$ cat config.mk
export PLATFORM = asap7
export DESIGN_NAME = latch_q_sync_filter
export DESIGN_NICKNAME = d
export VERILOG_FILES = /design/src/rtl/latch_q_sync_filter.sv
export SDC_FILE = /design/constraint.sdc
export NUM_CORES = 1
export LEC_CHECK = 0
export BUFFER_PORTS_ARGS = -buffer_cell BUFx2_ASAP7_75t_R
export CAP_MARGIN = 10
export CORE_ASPECT_RATIO = 1.4
export CORE_MARGIN = 1.2
export CORE_UTILIZATION = 35
export CORNER = WC
export DETAILED_ROUTE_END_ITERATION = 10
export GPL_ROUTABILITY_DRIVEN = 1
export SLEW_MARGIN = 5
export SYNTH_ARGS = -nofsm -noshare
export SYNTH_HDL_FRONTEND = slang
export SYNTH_SLANG_ARGS = --single-unit
$ cat constraint.sdc
# times in ps, capacitances in fF
create_clock -name clk -period 605 [get_ports clk]
set_input_delay 121 -clock clk [delete_from_list [all_inputs] [get_ports clk]]
set_output_delay 121 -clock clk [all_outputs]
set_load 1 [all_outputs]
$ cat src/rtl/latch_q_sync_filter.sv
// latch_q_sync_filter
//
// Purpose:
//   Brings the output Q of a level-sensitive D latch into the clk domain.
//   Q_in is first synchronised, then glitch-filtered. Rising and falling
//   edges of the filtered value become one-cycle pulses and event records
//   on a valid/ready handshake. A saturating edge counter and a sticky
//   overflow flag are also kept.
//
// Parameters:
//   SYNC_STAGES  depth of the synchroniser flop chain (>= 2)
//   FILT_CYCLES  consecutive mismatching cycles needed before Q_filt follows (>= 1)
//   CNT_W        width of the saturating edge counter
//
// Ports:
//   clk         in   system clock, rising edge
//   rst_n       in   asynchronous active-low reset
//   Q_in        in   latch output Q, asynchronous to clk
//   clr         in   synchronous clear of evt_cnt, overflow and evt_valid
//   Q_filt      out  synchronised and filtered copy of Q_in
//   rise_pulse  out  one-cycle pulse on a filtered 0->1 transition
//   fall_pulse  out  one-cycle pulse on a filtered 1->0 transition
//   evt_valid   out  an event record is pending
//   evt_edge    out  edge type of the pending record (1 = rise, 0 = fall)
//   evt_ready   in   consumer accepts the pending record
//   evt_cnt     out  saturating count of filtered edges
//   overflow    out  sticky: an edge was dropped while a record was pending

module latch_q_sync_filter #(
  parameter int SYNC_STAGES = 2,
  parameter int FILT_CYCLES = 4,
  parameter int CNT_W       = 8
) (
  input  logic             clk,
  input  logic             rst_n,
  input  logic             Q_in,
  input  logic             clr,
  output logic             Q_filt,
  output logic             rise_pulse,
  output logic             fall_pulse,
  output logic             evt_valid,
  output logic             evt_edge,
  input  logic             evt_ready,
  output logic [CNT_W-1:0] evt_cnt,
  output logic             overflow
);

  localparam int                FCNT_W    = $clog2(FILT_CYCLES) + 1;
  localparam logic [FCNT_W-1:0] FCNT_LAST = FCNT_W'(FILT_CYCLES - 1);
  localparam logic [CNT_W-1:0]  CNT_MAX   = '1;

  typedef enum logic {
    IDLE = 1'b0,
    PEND = 1'b1
  } state_t;

  logic [SYNC_STAGES-1:0] sync_q;
  logic                   sync_out;
  logic [FCNT_W-1:0]      fcnt;
  logic                   mismatch;
  logic                   take;
  state_t                 state;
  state_t                 state_next;
  logic                   load_rec;
  logic                   drop_rec;

  assign sync_out = sync_q[SYNC_STAGES-1];
  assign mismatch = sync_out ^ Q_filt;
  // A filtered edge: the synchronised value has disagreed with Q_filt for
  // FILT_CYCLES cycles in a row, counting this one.
  assign take     = mismatch && (fcnt == FCNT_LAST);

  always_ff @(posedge clk or negedge rst_n) begin
    if (!rst_n) begin
      sync_q <= '0;
    end else begin
      sync_q <= {sync_q[SYNC_STAGES-2:0], Q_in};
    end
  end

  // Any agreement between sync_out and Q_filt restarts the count, so only
  // an unbroken run of mismatches can move Q_filt.
  always_ff @(posedge clk or negedge rst_n) begin
    if (!rst_n) begin
      fcnt   <= '0;
      Q_filt <= 1'b0;
    end else if (!mismatch) begin
      fcnt   <= '0;
    end else if (take) begin
      fcnt   <= '0;
      Q_filt <= sync_out;
    end else begin
      fcnt   <= fcnt + 1'b1;
    end
  end

  // Pulses are registered from the same condition that updates Q_filt, so
  // they line up with the new Q_filt value and ignore clr and the handshake.
  always_ff @(posedge clk or negedge rst_n) begin
    if (!rst_n) begin
      rise_pulse <= 1'b0;
      fall_pulse <= 1'b0;
    end else begin
      rise_pulse <= take & sync_out;
      fall_pulse <= take & ~sync_out;
    end
  end

  always_ff @(posedge clk or negedge rst_n) begin
    if (!rst_n) begin
      state <= IDLE;
    end else begin
      state <= state_next;
    end
  end

  // clr beats a coincident edge. In PEND an accepted record and a new edge
  // in the same cycle keep us in PEND with the new record.
  always_comb begin
    state_next = state;
    if (clr) begin
      state_next = IDLE;
    end else begin
      case (state)
        IDLE:    if (take) state_next = PEND;
        PEND:    if (evt_ready && !take) state_next = IDLE;
        default: state_next = IDLE;
      endcase
    end
  end

  always_comb begin
    evt_valid = (state == PEND);
    load_rec  = !clr && take && ((state == IDLE) || evt_ready);
    drop_rec  = !clr && take && (state == PEND) && !evt_ready;
  end

  always_ff @(posedge clk or negedge rst_n) begin
    if (!rst_n) begin
      evt_edge <= 1'b0;
    end else if (load_rec) begin
      evt_edge <= sync_out;
    end
  end

  always_ff @(posedge clk or negedge rst_n) begin
    if (!rst_n) begin
      overflow <= 1'b0;
    end else if (clr) begin
      overflow <= 1'b0;
    end else if (drop_rec) begin
      overflow <= 1'b1;
    end
  end

  // Dropped edges are still counted; the count sticks at all-ones.
  always_ff @(posedge clk or negedge rst_n) begin
    if (!rst_n) begin
      evt_cnt <= '0;
    end else if (clr) begin
      evt_cnt <= '0;
    end else if (take && (evt_cnt != CNT_MAX)) begin
      evt_cnt <= evt_cnt + 1'b1;
    end
  end

endmodule
# == Yosys cells after proc, flatten, opt, wreduce, memory -nomap -nowiden ==
# Index checks and enable logic that the tools add are counted.
# classes
add_sub_neg,2
eq_ne,2
muxes,10
n_bitwise,5
reduce_logical,14
# ops
operator,count
$mux 8,2
$add 8x1->8 const B,1
$ne 8x8->1 const B,1
$logic_and 1x1->1,7
$mux 3,2
$mux 1,5
$reduce_bool 2->1,2
$add 3x1->3 const B,1
$eq 3x2->1 const B,1
$logic_not 1->1,3
$and 1x1->1,2
$not 1->1,2
$pmux 1 s2,1
$reduce_and 2->1,1
$logic_or 1x1->1,1
$xor 1x1->1,1
# totals
reg_bits,19
elab_cells,42

# == Logic depth before layout (Yosys ltp) ==
# Gate-level depths: netlist of run 1.
# depth
depth_word,7
mapped_depth,6

# == Worst setup path before layout of run 1 ==
# Ideal clock, no wire load.
# synth_timing
path_kind,flip-flop to flip-flop
startpoint,register evt_cnt[3]
endpoint,register evt_cnt[7]
setup_time_ps,37.7
arrival_ps,365.7
slack_ps,201.6
path_stages_with_launch,5
n_path_buf,0
period_less_slack_ps,403.4
cell_sequence,DFFASRHQNx1 > OR5x1 > OR5x1 > OR3x1 > AOI21x1
# synth_via
elab_chain_cells,3
elab_cells_between_ends,6
classes_between,1 x add/sub; 1 x eq/ne; 2 x mux; 2 x reduce/logical
# synth_rtl
element,line_no,rtl
start: declaration,44,"output logic [CNT_W-1:0] evt_cnt,"
start signal: assignment,163,evt_cnt <= evt_cnt + 1'b1;
$add 8x1->8 or $ne 8x8->1 (tied branches),"163, 162",
$mux 8 or $logic_and 1x1->1 (tied branches),162,end else if (take && (evt_cnt != CNT_MAX)) begin
$mux 8 or $reduce_bool 2->1 (tied branches),n/a,
# Several ways; a longest one is shown, not always the timed one. The select of a mux whose other input is x is not followed.
# A chain may end at the register's enable or synchronous reset.

# == Worst setup path after layout of run 1 ==
# Ends and elaborated chain as after synthesis.

==> results of run 1 <==
## metrics by stage
step | area [um^2] | std cells | setup WS (ps) | total power [mW] | hold slack, ps
after floorplan | 14.5 | 114 | 202 | 0.0433 | 67.2
after global placement | 17.1 | 181 | 193 | 0.0481 | 69.0
after detailed placement | 17.1 | 181 | 187 | 0.0484 | 70.2
after CTS | 17.6 | 185 | 181 | 0.0669 | 41.0
after global routing | 17.6 | 185 | 171 | 0.0693 | 37.2
final | 17.6 | 185 | 182 | 0.0664 | 43.0
## registers in the layout, indices dropped and copies added (netlist names)
signal / count
fcnt: 3
fall_pulse: 1
sync_q: 2
Q_filt: 1
rise_pulse: 1
evt_valid: 1
overflow: 1
evt_edge: 1
evt_cnt: 8
## worst register-to-register path: cells and delay by family (launching register included)
kind	cells	stage delay [ps]
AOI/OAI and AO/OA	1	19
DFF	1	132
and+or+nand+nor	3	248
## report_power, final
group          leakage (nW)  switching [mW]  internal (mW)  total (mW)
clock                  7.07         0.00921        0.00941      0.0186
combinational           120         0.00862         0.0104      0.0191
sequential             38.2         0.00411         0.0245      0.0287
## worst min-delay path by stage
stage	slack, ps	cells after the start	end	start
CTS	41	1	sync_q[0]	Q_in
finish	43	1	sync_q[0]	Q_in
global route	37	1	sync_q[0]	Q_in
floorplan	67	1	sync_q[1]	sync_q[0]
detailed placement	70	1	sync_q[1]	sync_q[0]
global placement	69	1	sync_q[1]	sync_q[0]
## logic make-up after synthesis
kind of cell	count (synthesis)	share of synthesized area, %
buffers and inverters	23	8.06
and+or+nand+nor	37	25.1
other	1	0.318
DFF	19	52.4
AOI/OAI and AO/OA	13	10.6
xor gates and xnor gates	3	3.50
## cells in the mapped netlist, drive strengths merged
library cell / n / area (um^2)
NOR2: 2 / 0.175
BUF: 3 / 0.219
OR4: 4 / 0.408
AOI21: 2 / 0.233
TIEHI: 1 / 0.0437
OR2: 2 / 0.175
OA211: 1 / 0.117
OR5: 3 / 0.350
AO31: 1 / 0.233
NAND2: 4 / 0.350
XNOR2: 1 / 0.160
AO21: 5 / 0.437
AND4: 4 / 0.408
OAI21: 2 / 0.233
OA21: 2 / 0.204
INV: 20 / 0.889
DFFASRHQN: 19 / 7.20
AND3: 8 / 0.714
AND2: 3 / 0.262
XOR2: 2 / 0.321
OR3: 7 / 0.612
## layer usage
layer  vias to the layer above  track usage, %
M1                         373               -
M2                         566            8.20
M3                          37            9.70
M4                          16            1.48
M5                           0            2.18
M6                           0               0
M7                           -               0
## area by class of cell
class | count | area share [%]
multi-input cells | 53 | 30.7
inverters | 20 | 5.06
well taps | 52 | 8.63
tie cells | 19 | 4.73
flip-flops and latches | 19 | 41.0
repair buffers | 18 | 7.47
clock buffers | 4 | 2.41
==> impl_summary.txt, run 1 <==
----------------------------------------------------
[Worst setup path]
  Kind of end point of the critical path ... register
  Reg-to-reg critical path endpoint ... evt_cnt[7]
  Cell count along the critical path ... 4
  CP startpoint ... evt_cnt[3]
  Peak fanout along the critical path ... 6
  Crit-path cells ... OR5x1 > OR5x1 > OR3x1 > AOI21x1
  Kind of start point of the critical path ... register
  Startpoint of the lowest-slack register-to-register path ... evt_cnt[3]
  CP bufs+invs ... 0
  Kind of critical path ... register to register
  Worst stage delay on the critical path ... about 130 ps
  Crit path max-delay family ... simple AND/OR/NAND/NOR gates
  Crit-path slowest cell ... DFFASRHQNx1
  Cells on worst reg2reg path ... 4
  Reg-to-reg setup timing slack ... between 150 and 200 ps
  Crit path required time ... 647 ps
  Cell mode on critical path ... OR5x1
  Critical Path Sink ... evt_cnt[7]
  Crit path DAT ... approximately 470 ps

[STA]
  Period utilisation layout ... between 60 and 70%
  Final-report setup violation count ... 0
  Final hold viol count ... 0
  Clock period minus worst slack ... 423 ps
  Unrepaired setup endpoints after global routing ... no
  Pin slew with the least headroom to its limit ... 130 ps
  Final-report max-slew violation count ... 0
  Setup_tns ... 0 ps
  Maximum clock frequency ... 2.36 GHz
  Max-slew headroom ... about three fifths
  Worst setup skew after layout ... just under 7 ps

[CTS]
  CTS resizes ... 0
  Maximum count of clock buffers along a single path ... 2
  Setup Fix Bufs, Post-CTS ... 0
  Inserted Clock Buffers ... 3
  CTS Root Cell ... BUFx2
  TritonCTS clock tree ... done
  Clk Latency, worst-skew pair ... ~69 ps
  CTS sink cnt ... 19
  Clock transition time at the flip-flop clock pins of the worst setup and hold paths ... ~54 ps
  Count of hold buffers inserted by post-cts repair ... 0
  CTS H-tree depth ... 1

[Finish]
  Post-layout util ... 47.8%
  Share of post-route cells with drive strength above 1 ... roughly 27%
  Antenna diodes ... 0
  Top library cells by usage in the layout, fill and taps aside ... 21 x BUFx2, 19 x DFFASRHQNx1, 19 x TIEHIx1, 19 x INVx1
  Layout Nets ... approximately 140
  Most common cell after layout, fill and taps aside ... BUFx2
  Multi-input combinational cell area ... approximately 5.4 um^2
  Layout overhead on the synthesized area ... 27.8%
  Count of fill cells added during filler insertion ... approximately 220
  Storage element area ... about 7.2 um^2

[Placed design]
  Detail Placement HPWL ... just under 200 um
  RePlAce Congestion ... between 0.4 and 0.5
  Quantity of I/O buffers inserted on ports ... 18

[Power and ir drop]
  Power Density ... about 3800 nW/um^2
  Leak pwr ... between 150 and 200 nW
  VDD IR-drop max ... between 1 and 1.5 mV

[Die]
  Initial core utilization ... between 30% and 40%
  Site row count ... 26
  Die extent in y ... approximately 10 um
  Die footprint ... between 70 and 80 um^2
  I/O pin count ... 19
  Chip Width ... around 7.7 um
  Core outline area ... approximately 37 um^2

[Yosys]
  Synthesized area ... around 14 um^2
  Number of warnings reported in the yosys synthesis log ... 1
  Synthesized netlist cell count ... 96
  Mean post-synth cell area ... 0.143 um^2
  Seq/Total Area, Yosys ... between 50% and 60%
  Flops & latches, synth ... 19
  Yosys cell types ... 23

[Routing]
  Wirelength, routed ... 253 um
  Highest routing layer actually used ... M5
  M3 routed wirelength ... around 140 um
  Number of vias after detailed routing ... 992
  DRC ... 0
  Number of vias per cell after detailed routing ... 5.36
  Number of routed nets with antenna violations ... 0
  Count of TritonRoute iterations in the first routing pass ... 2
  Routed wirelength normalized by instance count ... between 1 and 1.5 um
  M2 wire length ... around 89 um
  Routed M4 length ... ~15 um
  Violation count after the first detailed-routing iteration ... 32

[Global routing]
  Maximum number of pins on one net before global-route repair ... 20
  First-pass GRT wire length ... between 400 and 500 um
  Global-route usage over all layers ... under 10%
  Total congestion overflow after global routing ... 0
  Vias in the first global route ... ~1000

[Worst hold path]
  Min-Delay Path Class ... input port to register

[Job]
  MaxCap Viol Count ... 0

[Outcome]
  Run status ... finished, final reports clean

----------------------------------------------------
Note: power is estimated with default switching activity, not from simulation.
==> run 2: changes to the inputs <==
--- a/config.mk
+++ b/config.mk
@@ -5,6 +5,7 @@
 export SDC_FILE = /design/constraint.sdc
 export NUM_CORES = 1
 export LEC_CHECK = 0
+export ABC_AREA = 1
 export BUFFER_PORTS_ARGS = -buffer_cell BUFx2_ASAP7_75t_R
 export CAP_MARGIN = 10
 export CORE_ASPECT_RATIO = 1.4
==> constraint.sdc (replaced) <==
# times in ps, capacitances in fF
create_clock -name clk -period 380 [get_ports clk]
set_input_delay 76 -clock clk [delete_from_list [all_inputs] [get_ports clk]]
set_output_delay 76 -clock clk [all_outputs]
set_load 1 [all_outputs]
==> impl_summary.txt, run 2 <==
----------------------------------------------------
[Worst hold path]
  Min-Delay Path Class ... input port to asynchronous set/reset pin

[Yosys]
  Synthesized area ... approximately 16 um^2
  Most frequently used cell type in the post-synthesis netlist ... DFFASRHQNx1
  Mean post-synth cell area ... approximately 0.14 um^2
  Top cells by count, synth ... 19 x DFFASRHQNx1, 18 x INVx1, 16 x NAND2x1
  Main area contributors after synthesis ... DFFASRHQNx1 46%, NAND2x1 9.0%, NOR2x1 7.3%
  Area share of the largest cell type after synthesis ... between 40% and 50%
  Flops & latches, synth ... 19
  Synthesized netlist cell count ... 110
  Post-synthesis async set-or-reset flop share ... 100%
  Cell type contributing the most total cell area after synthesis ... DFFASRHQNx1
  Yosys cell types ... 23
  Seq/Total Area, Yosys ... between 40% and 50%
  Number of warnings reported in the yosys synthesis log ... 1
  Most used flip-flop cell after synthesis ... DFFASRHQNx1

[STA]
  Worst setup skew after layout ... ~5.7 ps
  Final-report max-slew violation count ... 0
  Max-slew headroom ... about three fifths
  Clock period minus worst slack ... about 360 ps
  Period utilisation layout ... a little over nine tenths
  Least setup slack across all paths after layout ... roughly 20 ps
  Unrepaired setup endpoints after global routing ... no
  Pin slew with the least headroom to its limit ... between 100 and 150 ps
  Maximum clock frequency ... 2.78 GHz
  Setup_tns ... 0 ps
  Final-report setup violation count ... 0
  Final hold viol count ... 0

[Finish]
  Largest register by flop count ... evt_cnt
  Most common cell after layout, fill and taps aside ... BUFx2
  Top library cells by usage in the layout, fill and taps aside ... 26 x BUFx2, 19 x DFFASRHQNx1, 19 x TIEHIx1, 18 x INVx1, 16 x NAND2x1
  Share of post-route cells with drive strength above 1 ... between 20% and 30%
  Storage element area ... just over 7 um^2
  Top Registers ... evt_cnt: 8 flops, fcnt: 3 flops, sync_q: 2 flops
  Multi-input combinational cell area ... ~7.3 um^2
  Antenna diodes ... 0
  Post-layout util ... between 40% and 50%
  Layout Nets ... 159
  Layout overhead on the synthesized area ... 28.0%
  Final cell count without fillers ... about 210
  Count of fill cells added during filler insertion ... around 230
  Largest register FFs ... 8

[Die]
  Site row count ... 28
  Die extent in y ... about 10 um
  I/O pin count ... 19
  Core outline area ... between 40 and 50 um^2
  Chip Width ... 8.04 um
  Initial core utilization ... approximately 37%
  Die footprint ... 82.7 um^2

[Global routing]
  Vias in the first global route ... about 1000
  Global-route usage over all layers ... about 4.2%
  Maximum number of pins on one net before global-route repair ... 20
  First-pass GRT wire length ... 448 um
  Total congestion overflow after global routing ... 0

[Routing]
  Violation count after the first detailed-routing iteration ... 19
  Number of routed nets with antenna violations ... 0
  Number of vias per cell after detailed routing ... ~4.9
  Wirelength, routed ... around 270 um
  DRC ... 0
  Count of TritonRoute iterations in the first routing pass ... 2
  Routed M4 length ... around 16 um
  M3 routed wirelength ... approximately 140 um
  Number of vias after detailed routing ... just over 1000
  M2 wire length ... ~99 um
  Routed wirelength normalized by instance count ... between 1 and 1.5 um

[Worst setup path]
  Crit path max-delay family ... simple AND/OR/NAND/NOR gates
  Kind of end point of the critical path ... register
  Kind of critical path ... register to register
  Peak fanout along the critical path ... 6
  Crit path DAT ... just over 400 ps
  Crit path required time ... 429 ps
  Kind of start point of the critical path ... register
  Worst stage delay on the critical path ... between 100 and 150 ps
  Crit-path cells ... NOR2x2 > NAND2x1 > NOR2x1 > OAI21x1 > NAND2x1 > NAND2x2
  CP bufs+invs ... 0
  Crit-path slowest cell ... DFFASRHQNx1
  Cell mode on critical path ... NAND2x1

[CTS]
  Clk Latency, worst-skew pair ... between 60 and 70 ps
  TritonCTS clock tree ... done
  Inserted Clock Buffers ... 3
  CTS Root Cell ... BUFx2
  Maximum count of clock buffers along a single path ... 2
  Clock transition time at the flip-flop clock pins of the worst setup and hold paths ... between 50 and 60 ps
  CTS H-tree depth ... 1
  CTS sink cnt ... 19

[Placed design]
  Quantity of I/O buffers inserted on ports ... 18
  RePlAce Congestion ... around 0.47
  Worst setup slack before clock tree synthesis ... 20.1 ps
  Placed instance count ... 204
  Detail Placement HPWL ... 208 um

[Job]
  MaxCap Viol Count ... 0

[Power and ir drop]
  VDD IR-drop max ... 2.30 mV
  Total chip power ... ~0.12 mW
  Power Density ... 6270 nW/um^2
  Leak pwr ... 179 nW

[Outcome]
  Run status ... finished, final reports clean

----------------------------------------------------
-- run 2: changes by cell type after synthesis, sizes merged, moves of 2 or more --
cell,before,now
AND2,3,5
AND3,8,6
AND4,4,0
AO21,5,3
AOI21,2,5
NAND2,4,20
NAND3,0,2
NOR2,2,14
OAI21,2,5
OR2,2,0
OR3,7,1
OR4,4,0
OR5,3,0
-- run 2: cells by family (layout without fill, tap and decap cells) --
group | after synthesis | count (layout) | share of synthesized area [%]
compound gates | 16 | 16 | 12.1
other cells | 1 | 19 | 0.281
xor+xnor | 4 | 4 | 4.12
simple gates | 49 | 49 | 30.8
flops | 19 | 19 | 46.3
buf+inv | 21 | 46 | 6.46
-- run 2: final timing paths --
| path | start | to | slack, ps | depth (start not counted) |
|---|---|---|---|---|
| setup / recovery | evt_cnt[0] | evt_cnt[2] | 20 | 6 |
| hold / removal | rst_n | evt_cnt[3] | 15 | 1 |
| setup reg to reg | evt_cnt[0] | evt_cnt[2] | 20 | 6 |
| hold reg to reg | sync_q[0] | sync_q[1] | 67 | 1 |
| max in group asynchronous | rst_n | Q_filt | 329 | 1 |
| min in group clk | Q_in | sync_q[0] | 24 | 2 |
-- run 2: through the flow --
| stage | hold slack [ps] | cell area [um^2] |
|---|---|---|
| floorplan | 47.8 | 16.4 |
| global placement | 68.4 | 19.4 |
| detailed placement | 69.6 | 19.4 |
| CTS | 14.2 | 19.9 |
| global route | 13.5 | 19.9 |
| finish | 14.7 | 19.9 |
-- run 2: final cells by class --
type	instances	area share (%)
timing repair buffer	23	8.41
clock buffer	4	2.12
tap	56	8.19
multi-input combinational	69	36.7
tie	19	4.17
sequential	19	36.1
inverter	19	4.24
-- run 2: per-layer routing --
metal	share of wire [%]	GRT usage [%]	vias up
M1	-	-	403
M2	37	7.95	561
M3	53	8.87	41
M4	6.0	1.60	17
M5	3.8	1.70	0
M6	0	0	0
M7	0	0	-
-- run 2: power breakdown --
group	internal, mW	switching (mW)
clock	0.0150	0.0147
combinational	0.0200	0.0251
sequential	0.0433	0.00666
total	0.0783	0.0465
-- run 2: what timing repair did --
| item | in CTS | in global routing |
|---|---|---|
| gates resized for setup | 0 | 0 |
| setup buffers | 0 | 0 |
| hold buffers | 1 | 0 |
| endpoints found under the hold margin | 1 | 0 |
==> run 3: changes to the inputs <==
--- a/config.mk
+++ b/config.mk
@@ -8,12 +8,15 @@
 export ABC_AREA = 1
 export BUFFER_PORTS_ARGS = -buffer_cell BUFx2_ASAP7_75t_R
 export CAP_MARGIN = 10
+export CELL_PAD_IN_SITES_DETAIL_PLACEMENT = 1
+export CELL_PAD_IN_SITES_GLOBAL_PLACEMENT = 1
 export CORE_ASPECT_RATIO = 1.4
 export CORE_MARGIN = 1.2
 export CORE_UTILIZATION = 35
 export CORNER = WC
 export DETAILED_ROUTE_END_ITERATION = 10
 export GPL_ROUTABILITY_DRIVEN = 1
+export PLACE_DENSITY_LB_ADDON = 0.1
 export SLEW_MARGIN = 5
 export SYNTH_ARGS = -nofsm -noshare
 export SYNTH_HDL_FRONTEND = slang
==> impl_summary.txt, run 3 (same netlist as run 2, synthesis figures left out) <==
----------------------------------------------------
[Worst setup path]
  Crit-path slowest cell ... DFFASRHQNx1
  CP bufs+invs ... 3
  Kind of start point of the critical path ... register
  Crit path max-delay family ... flip-flops
  Cells on worst reg2reg path ... 6
  Reg-to-reg critical path endpoint ... evt_cnt[2]
  Crit path DAT ... between 200 and 300 ps
  Worst stage delay on the critical path ... about 110 ps
  Kind of critical path ... register to output pin
  Crit path required time ... ~300 ps
  Startpoint of the lowest-slack register-to-register path ... evt_cnt[4]
  Reg-to-reg setup timing slack ... about 25 ps
  Crit-path cells ... BUFx2 > INVx1 > BUFx2
  Peak fanout along the critical path ... 3
  Cell mode on critical path ... BUFx2
  Kind of end point of the critical path ... output pin

[Power and ir drop]
  Reported net switching power ... approximately 0.047 mW
  Combinational fraction of design power ... between 30% and 40%
  VDD IR-drop max ... approximately 2.3 mV
  Power Density ... ~6200 nW/um^2
  Total chip power ... roughly 0.13 mW
  Share of power burned in the clock network ... between 20% and 30%
  Cell internal pwr ... 0.0790 mW
  Leak pwr ... ~180 nW
  Sequential cell fraction of total power ... around two fifths
  Switching Share ... 37.1%

[STA]
  Final-report setup violation count ... 0
  Max-slew headroom ... 58.5%
  Clock period minus worst slack ... roughly 360 ps
  Maximum clock frequency ... 2.77 GHz
  Worst setup skew after layout ... ~5.7 ps
  Tightest hold margin ... ~16 ps
  Final hold viol count ... 0
  Setup_tns ... 0 ps
  Period utilisation layout ... between 90% and 100%
  Unrepaired setup endpoints after global routing ... no
  Pin slew with the least headroom to its limit ... about 130 ps
  Least setup slack across all paths after layout ... just under 20 ps
  Final-report max-slew violation count ... 0

[Finish]
  Largest register by flop count ... evt_cnt
  Antenna diodes ... 0
  Top Registers ... evt_cnt: 8 flops, fcnt: 3 flops, sync_q: 2 flops
  Most common cell after layout, fill and taps aside ... BUFx2
  Share of post-route cells with drive strength above 1 ... 30.3%
  Top library cells by usage in the layout, fill and taps aside ... 28 x BUFx2, 19 x DFFASRHQNx1, 19 x TIEHIx1, 18 x INVx1, 15 x NAND2x1
  Layout Nets ... between 150 and 200
  Largest register FFs ... 8
  Layout overhead on the synthesized area ... 29.3%
  Count of fill cells added during filler insertion ... roughly 300

[CTS]
  Inserted Clock Buffers ... 3
  Clk Latency, worst-skew pair ... between 60 and 70 ps
  Clock transition time at the flip-flop clock pins of the worst setup and hold paths ... slightly above 50 ps
  TritonCTS clock tree ... done
  CTS Root Cell ... BUFx2
  CTS sink cnt ... 19
  Maximum count of clock buffers along a single path ... 2
  CTS H-tree depth ... 1

[Routing]
  Count of TritonRoute iterations in the first routing pass ... 2
  Number of routed nets with antenna violations ... 0
  Violation count after the first detailed-routing iteration ... 12
  DRC ... 0
  Routed M4 length ... around 15 um
  Routed wirelength normalized by instance count ... between 1 and 1.5 um
  M2 wire length ... about 100 um
  Number of vias per cell after detailed routing ... roughly 4.8
  Wirelength, routed ... roughly 300 um
  Number of vias after detailed routing ... ~1000
  Highest routing layer actually used ... M5
  M3 routed wirelength ... about 170 um

[Job]
  MaxCap Viol Count ... 0

[Die]
  Initial core utilization ... about 37%
  Die extent in y ... 10.3 um
  Site row count ... 28
  Chip Width ... around 8 um
  Core outline area ... roughly 42 um^2
  Die footprint ... between 80 and 90 um^2
  I/O pin count ... 19

[Placed design]
  Detail Placement HPWL ... ~240 um
  Worst setup slack before clock tree synthesis ... roughly 16 ps
  RePlAce Congestion ... roughly 0.45
  Quantity of I/O buffers inserted on ports ... 18

[Outcome]
  Run status ... finished, final reports clean

[Worst hold path]
  Min-Delay Path Class ... input port to asynchronous set/reset pin

[Global routing]
  Global-route usage over all layers ... under 10%
  Maximum number of pins on one net before global-route repair ... 20
  Vias in the first global route ... 1067
  Total congestion overflow after global routing ... 0
  First-pass GRT wire length ... between 400 and 500 um

----------------------------------------------------
-- run 3: cell types whose count changed in the layout (fill, tap and decap cells not counted), sizes merged --
cell,delta
BUF,+2
-- run 3: metrics by stage --
stage / cell area (um^2) / utilization (%) / instances
floorplan: 16.4 / - / 128
global placement: 19.4 / 46.2 / 204
detailed placement: 19.4 / 46.2 / 204
CTS: 19.9 / 47.4 / 209
global route: 20.1 / 47.9 / 211
finish: 20.1 / 47.9 / 211
-- run 3: worst max path at each step --
stage          startpoint          to  slack (ps)  cells past startpoint
5_1_grt        evt_cnt[1]  evt_cnt[1]           3                      3
3_3_place_gp   evt_cnt[0]  evt_cnt[2]          18                      6
3_5_place_dp   evt_cnt[1]  evt_cnt[1]          16                      6
6_report       evt_cnt[4]  evt_cnt[4]          19                      3
4_1_cts        evt_cnt[1]  evt_cnt[2]          10                      6
2_1_floorplan   sync_q[1]  evt_cnt[0]          32                      5
-- run 3: layout make-up --
cell class | instances | area [um^2] | share of cell area, %
Multi-Input combinational cell | 69 | 7.38 | 36.6
Sequential cell | 19 | 7.20 | 35.8
Timing Repair Buffer | 25 | 1.82 | 9.05
Tap cell | 56 | 1.63 | 8.11
Inverter | 19 | 0.846 | 4.20
Tie cell | 19 | 0.831 | 4.13
Clock buffer | 4 | 0.423 | 2.10
-- run 3: power by group through the flow --
| stage | Combinational, mW | Sequential (mW) | Clock (mW) |
|---|---|---|---|
| detailed placement | 0.0456 | 0.0515 | 0 |
| global placement | 0.0452 | 0.0513 | 0 |
| floorplan | 0.0341 | 0.0512 | 0 |
| global route | 0.0493 | 0.0507 | 0.0320 |
| CTS | 0.0459 | 0.0503 | 0.0304 |
| finish | 0.0464 | 0.0501 | 0.0294 |
-- run 3: repair_timing --
action / CTS / global route
resized for setup: 0 / 1
hold endpoints to repair: 1 / 0
setup endpoints to repair: 0 / 1
hold buffers: 1 / 0
setup buffers: 0 / 2
-- run 3: routing by layer --
metal | GRT usage, % | up-vias
M2 | 8.16 | 551
M5 | 1.61 | 0
M6 | 0 | 0
M7 | 0 | -
M3 | 10.5 | 32
M1 | - | 407
M4 | 1.55 | 16
